**src/rtl/bmult_share_arb.sv**
```systemverilog
// Round-robin share of one pipelined WxW multiplier among N_REQ valid/ready clients; tagged products
// return LAT+2 cycles after acceptance, in issue order, with no response backpressure (one grant per cycle).
module bmult_share_arb #(
  parameter int N_REQ = 4,
  parameter int W     = 6,
  parameter int LAT   = 1,
  localparam int IDW  = $clog2(N_REQ)
) (
  input  logic                 clk,
  input  logic                 rst,
  input  logic [N_REQ-1:0]     req_valid,
  output logic [N_REQ-1:0]     req_ready,
  input  logic [N_REQ*W-1:0]   req_a,
  input  logic [N_REQ*W-1:0]   req_b,
  output logic [W-1:0]         mul_a,
  output logic [W-1:0]         mul_b,
  input  logic [2*W-1:0]       mul_p,
  output logic                 rsp_valid,
  output logic [IDW-1:0]       rsp_id,
  output logic [2*W-1:0]       rsp_p,
  output logic                 busy
);

  logic [W-1:0]     a_arr [N_REQ];
  logic [W-1:0]     b_arr [N_REQ];

  logic [IDW-1:0]   ptr_q, ptr_d;
  logic [IDW-1:0]   gnt_id;
  logic [IDW-1:0]   cand;
  logic             gnt_found;
  int               arb_idx;

  logic [W-1:0]     mul_a_q, mul_b_q;
  logic             iss_vld_q;
  logic [IDW-1:0]   iss_id_q;
  logic [LAT-1:0]   tag_vld_q;
  logic [IDW-1:0]   tag_id_q [LAT];
  logic             rsp_vld_q;
  logic [IDW-1:0]   rsp_id_q;
  logic [2*W-1:0]   rsp_p_q;

  for (genvar i = 0; i < N_REQ; i++) begin : g_unpack
    assign a_arr[i] = req_a[i*W +: W];
    assign b_arr[i] = req_b[i*W +: W];
  end

  // First valid requester at or above the pointer, wrapping.
  always_comb begin
    gnt_found = 1'b0;
    gnt_id    = '0;
    arb_idx   = 0;
    cand      = '0;
    for (int k = 0; k < N_REQ; k++) begin
      arb_idx = int'(ptr_q) + k;
      if (arb_idx >= N_REQ) arb_idx = arb_idx - N_REQ;
      cand = IDW'(arb_idx);
      if (!gnt_found && req_valid[cand]) begin
        gnt_found = 1'b1;
        gnt_id    = cand;
      end
    end
  end

  assign ptr_d     = (gnt_id == IDW'(N_REQ - 1)) ? '0 : gnt_id + IDW'(1);
  assign req_ready = (gnt_found && !rst) ? (N_REQ'(1) << gnt_id) : '0;

  // The issue register sits ahead of the LAT-deep tag pipe, so the last tag
  // stage lines up with the cycle in which mul_p carries that product.
  always_ff @(posedge clk or posedge rst) begin
    if (rst) begin
      ptr_q     <= '0;
      mul_a_q   <= '0;
      mul_b_q   <= '0;
      iss_vld_q <= 1'b0;
      iss_id_q  <= '0;
      tag_vld_q <= '0;
      for (int k = 0; k < LAT; k++) tag_id_q[k] <= '0;
      rsp_vld_q <= 1'b0;
      rsp_id_q  <= '0;
      rsp_p_q   <= '0;
    end else begin
      if (gnt_found) begin
        ptr_q   <= ptr_d;
        mul_a_q <= a_arr[gnt_id];
        mul_b_q <= b_arr[gnt_id];
      end
      iss_vld_q    <= gnt_found;
      iss_id_q     <= gnt_id;
      tag_vld_q[0] <= iss_vld_q;
      tag_id_q[0]  <= iss_id_q;
      for (int k = 1; k < LAT; k++) begin
        tag_vld_q[k] <= tag_vld_q[k-1];
        tag_id_q[k]  <= tag_id_q[k-1];
      end
      rsp_vld_q <= tag_vld_q[LAT-1];
      if (tag_vld_q[LAT-1]) begin
        rsp_id_q <= tag_id_q[LAT-1];
        rsp_p_q  <= mul_p;
      end
    end
  end

  assign mul_a     = mul_a_q;
  assign mul_b     = mul_b_q;
  assign rsp_valid = rsp_vld_q;
  assign rsp_id    = rsp_id_q;
  assign rsp_p     = rsp_p_q;
  assign busy      = iss_vld_q | (|tag_vld_q) | rsp_vld_q;

endmodule
```
**config.mk**
```make
export PLATFORM = ihp-sg13g2
export DESIGN_NAME = bmult_share_arb
export DESIGN_NICKNAME = d
export VERILOG_FILES = /design/src/rtl/bmult_share_arb.sv
export SDC_FILE = /design/constraint.sdc
export NUM_CORES = 1
export LEC_CHECK = 0
export BUFFER_PORTS_ARGS = -buffer_cell sg13g2_buf_2
export CORE_MARGIN = 25
export CORE_UTILIZATION = 48
export DETAILED_ROUTE_END_ITERATION = 16
export GPL_ROUTABILITY_DRIVEN = 0
export PLACE_DENSITY = 0.89
export SLEW_MARGIN = 20
export SYNTH_ARGS = -nofsm -noshare
export SYNTH_HDL_FRONTEND = slang
export SYNTH_SLANG_ARGS = --single-unit
```
**constraint.sdc**
```tcl
create_clock -name clk -period 1.4 [get_ports clk]
set_input_delay 0.14 -clock clk [delete_from_list [all_inputs] [get_ports clk]]
set_output_delay 0.14 -clock clk [all_outputs]
set_load 0.01 [all_outputs]
```
Word level (Yosys, flattened, before mapping). Cells that the tools add are included.

Bits in registers: 35. Input bits: 66. Output and inout port bits: 32. Logic and storage cells: 68.

Add/subtract/negate cells: 8. Magnitude comparators: 9. Equal/unequal tests: 1. Shift operators: 1. Multiplexer cells: 28. Bitwise operators: 3. Reductions and logical operators: 8.

Operators with widths (number): 6-bit binary-select mux with 2-bit select (2); 6-bit two-way mux (4); 2-bit two-way mux (9); 3-bit greater-or-equal comparator, second input constant (4); 2-bit by 3-bit < comparator with 1-bit output, second input constant (4); 1-bit binary-select mux with 2-bit select (4); 1-bit two-way mux (8); 2-bit by 1-bit subtractor with 2-bit output, second input constant (4); 2-bit by 2-bit adder with 3-bit output, second input constant (2); 1-bit logical AND (4); 1-bit logical NOT (4); 4-bit two-way mux (1); 1-bit by 2-bit left shift with 4-bit output, first input constant (1); 2-bit by 1-bit adder with 3-bit output, second input constant (1); 2-bit by 3-bit greater-or-equal comparator with 1-bit output, second input constant (1); 2-bit inverter with 3-bit output (1); 2-bit by 1-bit adder with 2-bit output, second input constant (1); 2-bit == test, second input constant (1); 1-bit OR (2).

Longest topological paths before layout. Gate-level depths: netlist (run 1).

Depth after elaboration: 18. Depth in mapped cells: 9. Gate-level depth less buffers: 6.

Least setup slack after synthesis (run 1). Ideal clock, no wire load.

Kind: reg2out. From: register ptr_q[0]. To: output port req_ready[0]. Data arrival time: 0.938 ns. Required time: 1.260 ns. Setup slack: 0.322 ns. Cell stages (with the launch flop): 7. Path buffers: 1. Cells stage by stage: dfrbpq_1 > nand2b_1 > a21o_1 > o21ai_1 > buf_2 > inv_1 > nor4_1.

Word-level cells in the longest chain between the ends: 16. Elaborated cells on any way between the ends: 40. Those cells by class: 7 x add/sub; 4 x order compare; 1 x shift; 21 x mux; 7 x reduce/logical.

Ends and longest elaborated chain: start: declaration (RTL line 27) `logic [IDW-1:0] ptr_q, ptr_d;`; start signal: assignment (RTL line 83) `ptr_q <= ptr_d;`; parallel branches: the longest is 13 deep, another holds 2-bit by 1-bit adder with 3-bit output; 2-bit two-way mux * (RTL line 57) `if (!gnt_found && req_valid[cand]) begin`; named net gnt_id[1] (RTL line 28) `logic [IDW-1:0] gnt_id;`; 1-bit by 2-bit left shift with 4-bit output * (RTL line 65) `assign req_ready = (gnt_found && !rst) ? (N_REQ'(1) << gnt_id) : '0;`; 4-bit two-way mux * (RTL line 65); end: declaration (RTL line 12) `output logic [N_REQ-1:0] req_ready,`.

Mark *: on every way through the listed nets, which the timed path passes. The select of a mux whose other input is x is not followed.

Worst setup path in the final report (run 1).
From: register ptr_q[1]. To: output port req_ready[1].

Word-level cells in the longest chain between the ends: 16. Elaborated cells on any way between the ends: 40. Those cells by class: 7 x add/sub; 4 x order compare; 1 x shift; 21 x mux; 7 x reduce/logical.

Ends and longest elaborated chain (RTL line): parallel branches: the longest is 15 deep, another holds 2-bit by 1-bit adder with 3-bit output; 4-bit two-way mux * (65).

Every way passes the cells marked *. The select of a mux whose other input is x is not followed.

==> results of run 1 <==
[cell usage after synthesis]
cell / n / area share (%)
buf_8: 3 / 2.1
buf_2: 1 / 0.27
a21oi_1: 27 / 7.4
buf_4: 1 / 0.44
a21oi_2: 1 / 0.44
or2_1: 2 / 0.55
and3_1: 1 / 0.38
buf_16: 1 / 1.4
a21o_1: 2 / 0.77
inv_8: 1 / 0.55
nor2b_1: 4 / 1.1
nor3_2: 1 / 0.49
nand2b_1: 3 / 0.82
nand2_1: 13 / 2.9
nor3_1: 1 / 0.27
buf_1: 7 / 1.5
nand3_1: 1 / 0.27
o21ai_1: 3 / 0.82
nor2_2: 1 / 0.33
nor2_1: 12 / 2.6
a22oi_1: 2 / 0.66
nor4_1: 16 / 5.3
inv_1: 18 / 3.0
dfrbpq_1: 35 / 52
or3_1: 2 / 0.77
a221oi_1: 12 / 5.3
mux2_1: 14 / 7.7
[sequential cells by signal, indices dropped and copies added, names as in the netlist]
register and flops:
iss_id_q 2, iss_vld_q 1, mul_a 6, mul_b 6, ptr_q 2, rsp_id 2
rsp_p 12, rsp_valid 1, tag_id_q 2, tag_vld_q 1
[worst max-delay path, delay by kind of cell (launching register included)]
kind / cells / cell delay [ps]
DFF: 1 / 220
buffers and inverters: 4 / 360
and+or+nand+nor: 3 / 380
AOI/OAI and AO/OA: 1 / 70
[where the power goes]
group / internal [uW] / switching, uW
sequential: 1700 / 93.7
combinational: 608 / 604
clock: 246 / 242
[path summary, 6_finish.rpt]
kind	depth (start not counted)	from	slack [ps]	endpoint
min in group asynchronous	2	rst	350	mul_b[0]
worst min register to register	0	iss_id_q[1]	190	tag_id_q[1]
worst max-delay path	8	ptr_q[1]	-3	req_ready[1]
max in group asynchronous	4	rst	740	rsp_id[0]
worst min-delay path	3	req_a[5]	90	mul_a[5]
worst max register to register	9	ptr_q[1]	60	mul_b[3]
[metrics by stage]
stage	setup WS [ps]	cells	util, %
floorplan	322	185	-
global placement	111	290	64.0
detailed placement	-7.34	290	64.0
CTS	-1.53	308	67.6
global route	-84.0	324	71.5
finish	-2.66	324	71.5
[repair_timing]
item	in CTS	in global routing
endpoints found under the setup margin	7	6
pin swaps	3	7
setup buffers	4	16
resized for setup	9	14
[layout make-up]
class | instances | area [sq um] | share of cell area (%)
sequential | 35 | 1720 | 36.9
multi-input combinational | 118 | 1340 | 28.8
timing repair buffer | 138 | 1320 | 28.4
clock buffer | 9 | 131 | 2.80
inverter | 19 | 118 | 2.53
clock inverter | 5 | 27.2 | 0.584
[kinds of logic after synthesis]
family,after synthesis
AOI/OAI and AO/OA,47
buffers and inverters,32
DFF,35
muxes,14
and+or+nand+nor,57
[metal layers]
metal	share of wire [%]	wire, um	vias to the layer above	global-route usage (%)
Metal5	0	0	-	0
Metal3	48	4850	106	12.2
Metal1	-	-	965	-
Metal4	7.1	711	0	0.287
Metal2	45	4490	906	16.7
==> results.yml, run 1 <==
sta:
  setup_ws_ps: -2.66
  slew_headroom_pct: 89.0
  finalMaxSlewViolations: 0
  setup_viol: 1
  fmax_ghz: 0.713
  fin_crit_sh_pct: 100
  rsz0062_at_grt: "true"
  fin_tns_setup_ps: -2.66
  worst_slew_pin_slew_ps: 276
  min_period_ps: 1400
  clock_skew_ps: 6.82
  drv_fanout: 0
  hold_viol: 0
  hold_ws_ps: 91.5
cts:
  clkLatencyLatePin_ps: 220
  clock-root-buffer: "buf_4"
  cts_tree: "done"
  cts_sinks: 35
  cts_made_buffers: 9
  htreeDepth: 3
  path_clk_slew_ps: 40
  clk_path_buf_depth: 2
  postCtsHoldBufs: 0
place:
  io_buffers: 97
  hpwl_um: 7800
  dpl-instance-area_sq_um: 4170
detailed_routing:
  avgRoutedWirePerCell_um: 31.0
  drc: 0
  drt_wl_total_um: 10000
  dr.pass1.iters: 4
  routed_via_density: 6.10
  final_antenna_net_count: 0
  vias: 1977
  drt_first_iter_violations: 173
pwr:
  leakage_uw: 0.157
  powerDensity_nw_per_um2: 750
  total_power_uw: 3500
  ir_drop_v: 0.00560
logic_synthesis:
  ys_seq_area_share_pct: 51.9
  yosys_warnings: 1
  syn_avg_cell_area_sq_um: 17.9
  synth_cells: 185
  syn_nets: 251
  synthMuxAreaShare_pct: 7.69
  yosysUniqueCellTypes: 27
  syn-cell-area_sq_um: 3300
  synth_compound_area_share_pct: 15.4
  yosys.area_share.simple_pct: 15.8
  ys_seq_elements: 35
  synth-xor-area-share_pct: 0
  synth_comb_area_leader: "simple AND/OR/NAND/NOR gates"
critical_path:
  slowest_delay_ps: 220
  required_ps: 1260
  critPathArrivalTime_ps: 1260
  path_max_fanout: 8
  criticalPathCategory: "reg2out"
  critPathLaunchType: "flip-flop"
  crit_chain: "or2_1 -> a21oi_2 -> or3_1 -> buf_4 -> buf_8 -> buf_16 -> nor4_2 -> buf_2"
  cp-end-kind: "output port"
  slowest_stage: "dfrbpq_2"
floorplanning:
  die_x_um: 133
  start_util_pct: 50.7
  io_pins: 98
  taps: 0
  die_area_sq_um: 17700
  row_count: 21
  die_h_um: 133
  core_sq_um: 6520
status:
  outcome: "complete, but fails checks"
  violations: "setup timing"
cells_and_area:
  fill_cells: 277
  mostFrequentLayoutCells: "100 x buf_2, 33 x dfrbpq_1, 31 x buf_1, 25 x a21oi_1, 22 x inv_1"
  final_cell_area_sq_um: 4660
  diodes: 0
  final_common_cell: "buf_2"
  syn_to_final_growth_pct: 41.0
  drive_gt1_share_pct: 40.1
  fin_nets: 387
grt:
  grt-ovfl-total: 0
  grt_use_total_pct: 7.18
  first_global_vias: 1899
  grt_max_degree: 9
  grt_pass1_wl_um: 13500
  antenna_found_initial: 0
min_path:
  hp-class: "in2reg"
job:
  maxCapViolCount: 0
No activity file was read; power rests on OpenSTA's default activity.
==> run 2: changes to the inputs <==
--- a/constraint.sdc
+++ b/constraint.sdc
@@ -3,2 +3,2 @@
 set_output_delay 0.14 -clock clk [all_outputs]
-set_load 0.01 [all_outputs]
+set_load 0.05 [all_outputs]
==> results.yml, run 2 (synthesis results as in run 1) <==
critical_path:
  critPathArrivalTime_ps: 1230
  critPathLaunchType: "flip-flop"
  slowest_delay_ps: 230
  criticalPathCategory: "reg2out"
  required_ps: 1260
  cp-end-kind: "output port"
  crit_chain: "nand2b_2 -> a21o_1 -> o21ai_1 -> buf_2 -> nor4_2 -> buf_8"
  path_max_fanout: 8
  slowest_stage: "dfrbpq_2"
job:
  maxCapViolCount: 0
cts:
  cts_sinks: 35
  path_clk_slew_ps: 40
  clk_path_buf_depth: 2
  htreeDepth: 3
  clock-root-buffer: "buf_4"
  clkLatencyLatePin_ps: 220
  cts_tree: "done"
  cts_made_buffers: 9
min_path:
  hp-class: "in2reg"
detailed_routing:
  drt_first_iter_violations: 140
  final_antenna_net_count: 0
  avgRoutedWirePerCell_um: 29.9
  routed_via_density: 6.07
  drt_wl_total_um: 9270
  drc: 0
  dr.pass1.iters: 4
  vias: 1883
sta:
  min_period_ps: 1370
  fin_crit_sh_pct: 98.1
  finalMaxSlewViolations: 0
  hold_viol: 0
  fmax_ghz: 0.728
  drv_fanout: 0
  rsz0062_at_grt: "true"
  hold_ws_ps: 93.5
  setup_viol: 0
  fin_tns_setup_ps: 0
  clock_skew_ps: 5.71
  worst_slew_pin_slew_ps: 253
  slew_headroom_pct: 89.9
place:
  dpl-instance-area_sq_um: 4180
  io_buffers: 97
  hpwl_um: 7620
cells_and_area:
  drive_gt1_share_pct: 40.3
  largest_reg_flops: 12
  diodes: 0
  fill_cells: 304
  final_common_cell: "buf_2"
  syn_to_final_growth_pct: 35.4
  final_cell_area_sq_um: 4470
  mostFrequentLayoutCells: "98 x buf_2, 33 x dfrbpq_1, 27 x a21oi_1, 22 x inv_1, 20 x buf_1"
  fin_nets: 373
grt:
  grt-ovfl-total: 0
  first_global_vias: 1901
  grt_use_total_pct: 7.02
  grt_pass1_wl_um: 13300
  grt_max_degree: 9
  antenna_found_initial: 0
floorplanning:
  die_area_sq_um: 17700
  core_sq_um: 6520
  die_x_um: 133
  taps: 0
  start_util_pct: 50.7
  row_count: 21
  io_pins: 98
  die_h_um: 133
pwr:
  powerDensity_nw_per_um2: 814
  leakage_uw: 0.162
  total_power_uw: 3640
  ir_drop_v: 0.00717
status:
  outcome: "finished clean"
[run 2: layout make-up]
class,count,area (sq um),share of cell area [%]
inverter,19,118,2.64
clock buffer,9,131,2.92
sequential,35,1720,38.4
clock inverter,5,27.2,0.608
multi-input combinational,118,1330,29.8
timing repair buffer,124,1150,25.7
[run 2: stage by stage]
stage               utilization [%]  worst slack [ps]  cells
floorplan                         -              -152    185
global placement               64.2               158    293
detailed placement             64.2              53.5    293
CTS                            67.1              6.53    309
global route                   68.7             -35.8    310
finish                         68.7              27.2    310
[run 2: layer usage]
| layer | wire length, um | track usage, % | part of all wire, % |
|---|---|---|---|
| Metal5 | 4 | 0 | 0.043 |
| Metal4 | 475 | 0.0261 | 5.1 |
| Metal3 | 4670 | 12.4 | 50 |
| Metal2 | 4120 | 16.0 | 44 |
[run 2: what timing repair did]
| item | in CTS | in global routing |
|---|---|---|
| pin swaps | 2 | 4 |
| setup buffers | 2 | 1 |
| gates resized for setup | 6 | 13 |
| hold buffers | 0 | 0 |
| setup endpoints to repair | 4 | 4 |
[run 2: report_power, final]
group          internal (uW)  total (uW)  switching [uW]
clock network            246         476             230
logic                    482        1360             873
registers               1700        1810             106
[run 2: final timing paths]
| kind | from | end | slack (ps) | cells past startpoint |
|---|---|---|---|---|
| min in group asynchronous | rst | mul_b[1] | 360 | 2 |
| setup / recovery | ptr_q[0] | req_ready[3] | 30 | 6 |
| hold reg to reg | iss_id_q[0] | tag_id_q[0] | 190 | 0 |
| setup reg to reg | ptr_q[1] | mul_a[2] | 40 | 8 |
| max in group asynchronous | rst | iss_vld_q | 690 | 4 |
| hold / removal | req_a[1] | mul_a[1] | 90 | 3 |
[run 2: worst max-delay path, delay by kind of cell (launching register included)]
| family | cells | cell delay [ps] |
|---|---|---|
| AO/OA/AOI/OAI | 2 | 220 |
| buffers and inverters | 2 | 270 |
| flip-flops | 1 | 230 |
| AND/OR/NAND/NOR | 2 | 300 |
==> run 3: changes to the inputs <==
Settings changed: CORE_UTILIZATION 48 to 51, PLACE_DENSITY 0.89 to 0.94.
Clock period 1.4 ns to 1.6 ns, I/O delays scaled along.
==> results.yml, run 3 (synthesis results as in run 1) <==
pwr:
  leakage_uw: 0.134
  pwr-share-clk_pct: 13.2
  ir_drop_v: 0.00738
  p_int_uw: 2090
  powerDensity_nw_per_um2: 712
  pwr-share-comb_pct: 36.3
  total_power_uw: 3120
  p_sw_uw: 1030
  pwr-share-seq_pct: 50.5
  netSwitchingFraction_pct: 33.0
floorplanning:
  row_count: 20
  die_x_um: 130
  start_util_pct: 54.8
  die_area_sq_um: 17000
  taps: 0
  io_pins: 98
  core_sq_um: 6020
  die_h_um: 130
detailed_routing:
  routed_via_density: 5.91
  wl_metal4_um: 213
  drt_first_iter_violations: 116
  wl_metal3_um: 4370
  final_antenna_net_count: 0
  drt_wl_total_um: 8980
  avgRoutedWirePerCell_um: 28.8
  drc: 0
  dr.pass1.iters: 4
  vias: 1844
  wl_metal2_um: 4400
sta:
  drv_fanout: 0
  hold_viol: 0
  slew_headroom_pct: 90.0
  fin_crit_sh_pct: 90.3
  setup_viol: 0
  clock_skew_ps: 2.57
  worst_slew_pin_slew_ps: 250
  fin_tns_setup_ps: 0
  min_period_ps: 1450
  fmax_ghz: 0.692
  rsz0062_at_grt: "false"
  finalMaxSlewViolations: 0
cts:
  clkLatencyLatePin_ps: 220
  path_clk_slew_ps: 40
  postCtsHoldBufs: 0
  clk_path_buf_depth: 2
  cts_sinks: 35
  cts_made_buffers: 9
  clock-root-buffer: "buf_4"
  htreeDepth: 3
  cts_tree: "done"
grt:
  grt_max_degree: 9
  use_metal3_pct: 11.8
  antenna_found_initial: 0
  grt_use_total_pct: 7.11
  use_metal4_pct: 0
  grt_pass1_wl_um: 13400
  grt-ovfl-total: 0
  first_global_vias: 1885
  gr-usage-metal2_pct: 17.3
  grt.busiest_layer: "Metal2"
place:
  io_buffers: 97
  dpl-instance-area_sq_um: 4160
  hpwl_um: 7640
critical_path:
  criticalPathCategory: "reg2out"
  path_max_fanout: 6
  slowest_stage: "dfrbpq_1"
  critPathArrivalTime_ps: 1290
  critPathLaunchType: "flip-flop"
  slowest_delay_ps: 230
  required_ps: 1440
  cp-end-kind: "output port"
  crit_chain: "a21o_1 -> a21oi_1 -> o21ai_1 -> inv_1 -> nor4_1 -> buf_2"
cells_and_area:
  fill_cells: 266
  syn_to_final_growth_pct: 32.7
  final_common_cell: "buf_2"
  fin_nets: 375
  final_cell_area_sq_um: 4380
  drive_gt1_share_pct: 36.5
  mostFrequentLayoutCells: "97 x buf_2, 35 x dfrbpq_1, 27 x a21oi_1, 27 x buf_1, 23 x inv_1"
  largest_reg_flops: 12
  diodes: 0
job:
  maxCapViolCount: 0
status:
  outcome: "finished clean"
min_path:
  hp-class: "in2reg"
==> run 3: layout make-up <==
type,instances,area [sq um],area share [%]
Clock inverter,5,27.2,0.621
Clock buffer,9,131,2.98
Multi-Input combinational cell,118,1290,29.4
Sequential cell,35,1710,39.1
Inverter,19,116,2.65
Timing Repair Buffer,126,1100,25.2
==> run 3: worst paths after layout <==
| kind | to | slack, ps | cells after the start | startpoint |
|---|---|---|---|---|
| setup / recovery | req_ready[1] | 150 | 6 | ptr_q[1] |
| hold / removal | mul_b[3] | 110 | 3 | req_b[3] |
| setup reg to reg | mul_a[2] | 260 | 7 | ptr_q[0] |
| hold reg to reg | tag_id_q[0] | 190 | 0 | iss_id_q[0] |
| max in group asynchronous | rsp_valid | 870 | 4 | rst |
| min in group asynchronous | mul_b[5] | 310 | 2 | rst |
==> run 3: per-layer routing <==
layer   share of wire, %  vias up
Metal1                 -      941
Metal3                49       55
Metal4               2.4        0
Metal5                 0        -
Metal2                49      848
==> run 3: timing repair <==
action | 4_1_cts | 5_1_grt
setup endpoints to repair | 1 | 4
pin swaps | 0 | 4
cloned | 0 | 0
resized for setup | 1 | 3
setup buffers | 0 | 7
hold endpoints to repair | 0 | 0
==> run 3: power by group through the flow <==
stage / clock (uW) / sequential (uW) / combinational [uW]
final: 411 / 1580 / 1130
after CTS: 420 / 1580 / 1110
after global routing: 465 / 1600 / 1220
after global placement: 0 / 1580 / 1080
after detailed placement: 0 / 1580 / 1110
after floorplan: 0 / 1870 / 546
==> run 3: stage by stage <==
| stage | std cells | util, % | setup slack [ps] | hold slack (ps) |
|---|---|---|---|---|
| after floorplan | 185 | - | 28.2 | 184 |
| after global placement | 291 | 69.1 | 259 | 184 |
| after detailed placement | 291 | 69.1 | 140 | 189 |
| after CTS | 305 | 71.7 | 59.8 | 106 |
| after global routing | 312 | 72.8 | 41.8 | 98.9 |
| final | 312 | 72.8 | 155 | 111 |
==> run 3: worst max-delay path: cells and delay by family, from the launching register on <==
kind,cells,cell delay (ps)
AO/OA/AOI/OAI,3,410
buffers and inverters,2,290
flip-flops,1,230
AND/OR/NAND/NOR,1,150
